File: src/rtl/pipe_pkg.sv
// Shared pipeline definitions: stage bundle widths and the packed payload
// structs that elastic stages carry between pipeline stages.
package pipe_pkg;

    localparam int FETCH_W     = 96;
    localparam int DECODE_W    = 376;
    localparam int EXEC_W      = 261;
    localparam int MEM_W       = 293;
    localparam int BACK_W      = 32;
    localparam int STALL_CNT_W = 32;

    typedef struct packed {
        logic [31:0] pc;
        logic [31:0] pc_plus4;
        logic [31:0] instr;
    } fetch_payload_t;

    typedef struct packed {
        logic [31:0] pc;
        logic [31:0] pc_plus4;
        logic [31:0] instr;
        logic [31:0] rs1_data;
        logic [31:0] rs2_data;
        logic [31:0] imm;
        logic [31:0] pred_target;
        logic [31:0] csr_data;
        logic [11:0] csr_addr;
        logic [4:0]  rd;
        logic [4:0]  rs1;
        logic [4:0]  rs2;
        logic [4:0]  alu_op;
        logic [31:0] ctrl;
        logic [7:0]  exc_cause;
        logic [47:0] trace_id;
    } decode_payload_t;

    typedef struct packed {
        logic [31:0] pc;
        logic [31:0] alu_result;
        logic [31:0] store_data;
        logic [31:0] branch_target;
        logic [31:0] csr_data;
        logic [11:0] csr_addr;
        logic [4:0]  rd;
        logic [27:0] ctrl;
        logic [7:0]  exc_cause;
        logic [47:0] trace_id;
    } exec_payload_t;

    typedef struct packed {
        logic [31:0] pc;
        logic [31:0] alu_result;
        logic [31:0] load_data;
        logic [31:0] csr_data;
        logic [31:0] mem_addr;
        logic [11:0] csr_addr;
        logic [4:0]  rd;
        logic [27:0] ctrl;
        logic [7:0]  exc_cause;
        logic [47:0] trace_id;
        logic [31:0] mem_wdata;
    } mem_payload_t;

endpackage

File: src/rtl/pipe_sat_counter.sv
// Saturating up-counter; holds at all-ones. Cleared only by async reset.
module pipe_sat_counter #(
    parameter int WIDTH = 32
) (
    input  logic             clk,
    input  logic             rst,
    input  logic             inc,
    output logic [WIDTH-1:0] value
);

    always_ff @(posedge clk or posedge rst) begin
        if (rst) begin
            value <= '0;
        end else if (inc && (value != '1)) begin
            value <= value + WIDTH'(1);
        end
    end

endmodule

File: src/rtl/pipe_elastic_stage.sv
// Elastic pipeline register: DEPTH-entry circular buffer between two stages,
// with synchronous flush and a saturating stall-cycle counter.
module pipe_elastic_stage
    import pipe_pkg::*;
#(
    parameter int WIDTH = 160,
    parameter int DEPTH = 2,
    localparam int CNT_W = $clog2(DEPTH + 1)
) (
    input  logic                   clk,
    input  logic                   rst,
    input  logic                   flush,
    input  logic                   in_valid,
    output logic                   in_ready,
    input  logic [WIDTH-1:0]       in_data,
    output logic                   out_valid,
    input  logic                   out_ready,
    output logic [WIDTH-1:0]       out_data,
    output logic [CNT_W-1:0]       count,
    output logic [STALL_CNT_W-1:0] stall_cycles
);

    localparam int PTR_W = (DEPTH > 1) ? $clog2(DEPTH) : 1;

    logic [WIDTH-1:0] mem [DEPTH];
    logic [PTR_W-1:0] head;
    logic [PTR_W-1:0] tail;
    logic             push;
    logic             pop;

    function automatic logic [PTR_W-1:0] next_ptr(input logic [PTR_W-1:0] p);
        return (p == PTR_W'(DEPTH - 1)) ? '0 : p + PTR_W'(1);
    endfunction

    // A transfer happens on a side exactly when valid and ready are both high
    // at the rising edge; valid never waits on ready. Both readies come from
    // the registered count only, so out_ready has no path to in_ready.
    assign in_ready  = (count != CNT_W'(DEPTH));
    assign out_valid = (count != '0);
    assign push      = in_valid & in_ready;
    assign pop       = out_valid & out_ready;
    assign out_data  = out_valid ? mem[head] : '0;

    always_ff @(posedge clk or posedge rst) begin
        if (rst) begin
            head  <= '0;
            tail  <= '0;
            count <= '0;
        end else if (flush) begin
            head  <= '0;
            tail  <= '0;
            count <= '0;
        end else begin
            if (push) tail <= next_ptr(tail);
            if (pop)  head <= next_ptr(head);
            case ({push, pop})
                2'b10:   count <= count + CNT_W'(1);
                2'b01:   count <= count - CNT_W'(1);
                default: count <= count;
            endcase
        end
    end

    // Storage carries no reset; out_data is masked while empty instead.
    always_ff @(posedge clk) begin
        if (push && !flush) begin
            mem[tail] <= in_data;
        end
    end

    pipe_sat_counter #(
        .WIDTH(STALL_CNT_W)
    ) u_stall_cnt (
        .clk  (clk),
        .rst  (rst),
        .inc  (out_valid & ~out_ready),
        .value(stall_cycles)
    );

endmodule

File: config.mk
export PLATFORM = ihp-sg13g2
export DESIGN_NAME = pipe_elastic_stage
export DESIGN_NICKNAME = d
export VERILOG_FILES = /design/src/rtl/pipe_pkg.sv /design/src/rtl/pipe_sat_counter.sv /design/src/rtl/pipe_elastic_stage.sv
export SDC_FILE = /design/constraint.sdc
export NUM_CORES = 1
export LEC_CHECK = 0
export ABC_AREA = 1
export BUFFER_PORTS_ARGS = -buffer_cell sg13g2_buf_2
export CAP_MARGIN = 20
export CORE_MARGIN = 24
export CORE_UTILIZATION = 55
export CTS_CLUSTER_DIAMETER = 200
export DETAILED_ROUTE_END_ITERATION = 12
export GPL_TIMING_DRIVEN = 1
export PLACE_DENSITY_LB_ADDON = 0.3
export SLEW_MARGIN = 20
export SYNTH_ARGS = -nofsm -noshare
export SYNTH_HDL_FRONTEND = slang
export SYNTH_SLANG_ARGS = --single-unit
File: constraint.sdc
create_clock -name clk -period 3.3 [get_ports clk]
set_input_delay 0 -clock clk [delete_from_list [all_inputs] [get_ports clk]]
set_output_delay 0 -clock clk [all_outputs]
set_load 0.005 [all_outputs]
==> results.md <==
* Fin. Hold Viols at 0
* Worst slew pin tran at 494 ps
* Syn_area_per_cell at 15.2 µm²
* Sequential cell area at 17400 µm²
* Unrepaired setup endpoints after global routing: false
* Initial Util at 56.0%
* Critical register-to-register path endpoint: u_stall_cnt.value[23]
* Crit path launch type: flop
* CTS Buf Count at 54
* Largest net degree at the start of global routing at 9
* DR WL/cell at 25.0 µm
* Setup violators final at 0
* Clk Latency, worst-skew pair at 320 ps
* Static leakage at 1130 nW
* Sequential group share of total power at 54.8%
* Area of the multi-input gates at 9870 µm²
* Finished Core Util at 76.4%
* Maxcap violations at 0
* FF-to-FF setup slack at 430 ps
* Placer congestion estimate at 0.587
* Die ar. at 80000 µm²
* Sequential area share after synthesis at 57.5%
* Mapped Cells at 1995
* Max-fanout violation count at 0
* Critical Path Fanout Max at 8
* CP Class: reg2reg
* Combinational power share at 23.9%
* Reg clk slew, reported paths at 30 ps
* Die width at 283 µm
* Clock power share at 21.3%
* H-tree lvl count at 3
* Die Span Y at 283 µm
* Via count at 16284
* CTS tree: done
* CP endpoint kind: flop
* Int Pwr at 12.3 mW
* Vias/cell at 5.51
* Area grow syn2layout at 36.3%
* DRC Markers at 0
* Synth unique cells at 23
* Min Tclk post-route at 2870 ps
* Final WL at 73800 µm
* First-pass GRT wire length at 113000 µm
* Period utilization at 87.1%
* Seq cells post-synth at 356
* Sw Ratio at 25.9%
* Post-Route Skew at 9.21 ps
* Synthesis Warnings at 1
* Top cell types by occurrence after synthesis: 486 x o21ai_1, 388 x nand2_1, 356 x dfrbpq_1, 354 x inv_1, 172 x a21oi_1
* Post-route antenna net violation count at 0
* Net load switching power at 4.31 mW
* Antenna violations before repair at 0
* CP cell instances: nand2_2 -> nor3_2 -> nand4_1 -> nor3_2 -> nand4_1 -> nor3_2 -> nand4_1 -> nor3_2 -> nand3_1 -> nor3_2 -> nand3_1 -> nor3_2 -> nand3_1 -> nand2_2 -> buf_1 -> nand2_1 -> nand2_1
* Top_reg_cell synth: dfrbpq_1
* Filler cells at 2192
* Number of placed I/O pins at 361
* WP data arrival at 3070 ps
* Outcome: finished clean
* Crit path launch: u_stall_cnt.value[0]
* Net count reported at finish at 3121
* # clock sinks at 356
* TritonRoute pass-1 iters at 5
* Diode count at 0
* Share of layout cells above drive strength 1 at 14.7%
* Tap cells at 0
* Setup TNS at 0 ps
* Final Max Tran Viols at 0
* Top-count cell post-synth: o21ai_1
* R2R depth at 17
* Max VDD drop at 10.8 mV
* Gr usage total at 11.8%
* DR iter-0 viols at 1097
* Dominant cells by area after synthesis: dfrbpq_1 57%, o21ai_1 15%, nand2_1 9.3%
* Relative slew slack at 80.3%
* CP Data Required Time at 3500 ps
* R2R Path Start: u_stall_cnt.value[0]
* Clk buf depth at 3
* Slowest CP cell: dfrbpq_1
* Dpl hpwl at 52300 µm
* Buffers on Ports at 360
* Most used cell, CP: nor3_2
* Rows at 61
* Synth Cell Area at 30300 µm²
* Non-Filler Instances at 2958
* Core Region at 54100 µm²
* Clk Tree Root Cell: buf_8
* Number of global-route vias before repair at 16059
* Cell taking the most area after synthesis: dfrbpq_1
* F_max at 348 MHz
* Hold WC Path Type: in2async
* GR Overflow Total at 0
* Crit path largest cell delay at 240 ps
* Synth top area share at 57.5%
* Dpl cells at 2737
* Pwr/cell area at 402 nW/µm²
[flip-flops by register name (all words and copies together) (netlist names)]
signal	flops
mem	320
u_stall_cnt.value	32
count	2
head	1
tail	1
[cells in the final DEF (no fill, tap or decap), drive strengths merged]
master and instances:
xor2 5, buf 617, nand4 9, inv 355
nor3 12, nand2b 1, dlygate4sd3 163, a21oi 172
a22oi 1, o21ai 486, nand3 38, nor2 16
nor2b 3, tiehi 320, and2 1, nand2 391
xnor2 12, dfrbpq 356
[layout make-up]
| class | instances | area share [%] |
|---|---|---|
| clock inverter | 1 | 0.0263 |
| clock buffer | 57 | 5.78 |
| sequential | 356 | 42.2 |
| inverter | 354 | 4.66 |
| timing repair buffer | 723 | 17.9 |
| multi-input combinational | 1147 | 23.9 |
| tie | 320 | 5.62 |
[critical path, delay by kind of cell, from the launching register on]
family        cells  cell delay [ps]
flops             1              240
simple gates     16             2320
buf+inv           1              180
[worst max path at each step]
stage | endpoint | slack [ps] | cells after the start
after floorplan | u_stall_cnt.value[5] | 960 | 19
after global placement | u_stall_cnt.value[24] | 560 | 17
after detailed placement | u_stall_cnt.value[17] | 480 | 17
after CTS | u_stall_cnt.value[23] | 450 | 17
after global routing | u_stall_cnt.value[20] | 80 | 17
final | u_stall_cnt.value[23] | 430 | 17
[kinds of logic (layout without fill, tap and decap cells)]
| family | after synthesis | after routing | share of synthesized area (%) |
|---|---|---|---|
| flops | 356 | 356 | 57.5 |
| buf+inv | 491 | 1135 | 9.94 |
| other cells | 1 | 320 | 0.0239 |
| simple gates | 471 | 471 | 12.0 |
| compound gates | 659 | 659 | 19.7 |
| xor+xnor | 17 | 17 | 0.814 |
[power groups by stage]
stage | Combinational (mW) | Sequential, mW | Clock (mW)
floorplan | 2.13 | 8.91 | 0
global placement | 3.57 | 9.04 | 0
detailed placement | 3.70 | 9.11 | 0
CTS | 3.88 | 9.08 | 3.56
global route | 4.46 | 9.24 | 3.72
finish | 3.98 | 9.11 | 3.55
[per-stage QoR]
step	area [µm²]	total power, mW	setup slack [ps]	hold WS [ps]
6_report	41300	16.6	427	129
5_1_grt	41300	17.4	81.9	107
4_1_cts	41300	16.5	452	97.8
3_5_place_dp	36300	12.8	478	195
3_3_place_gp	36300	12.6	563	191
2_1_floorplan	32600	11.0	958	124
[routing by layer]
| metal | wire length (µm) | share of wire [%] | global-route usage [%] | vias to the layer above |
|---|---|---|---|---|
| Metal1 | - | - | - | 8247 |
| Metal2 | 40000 | 54 | 31.1 | 7449 |
| Metal3 | 29200 | 40 | 16.5 | 586 |
| Metal4 | 4600 | 6.2 | 0.983 | 2 |
| Metal5 | 44 | 0.060 | 0 | - |
[what timing repair did]
action / in CTS / in global routing
setup buffers: 0 / 0
hold buffers: 163 / 0
hold endpoints to repair: 324 / 0
resized for setup: 0 / 0
(Power assumes the default switching activity.)
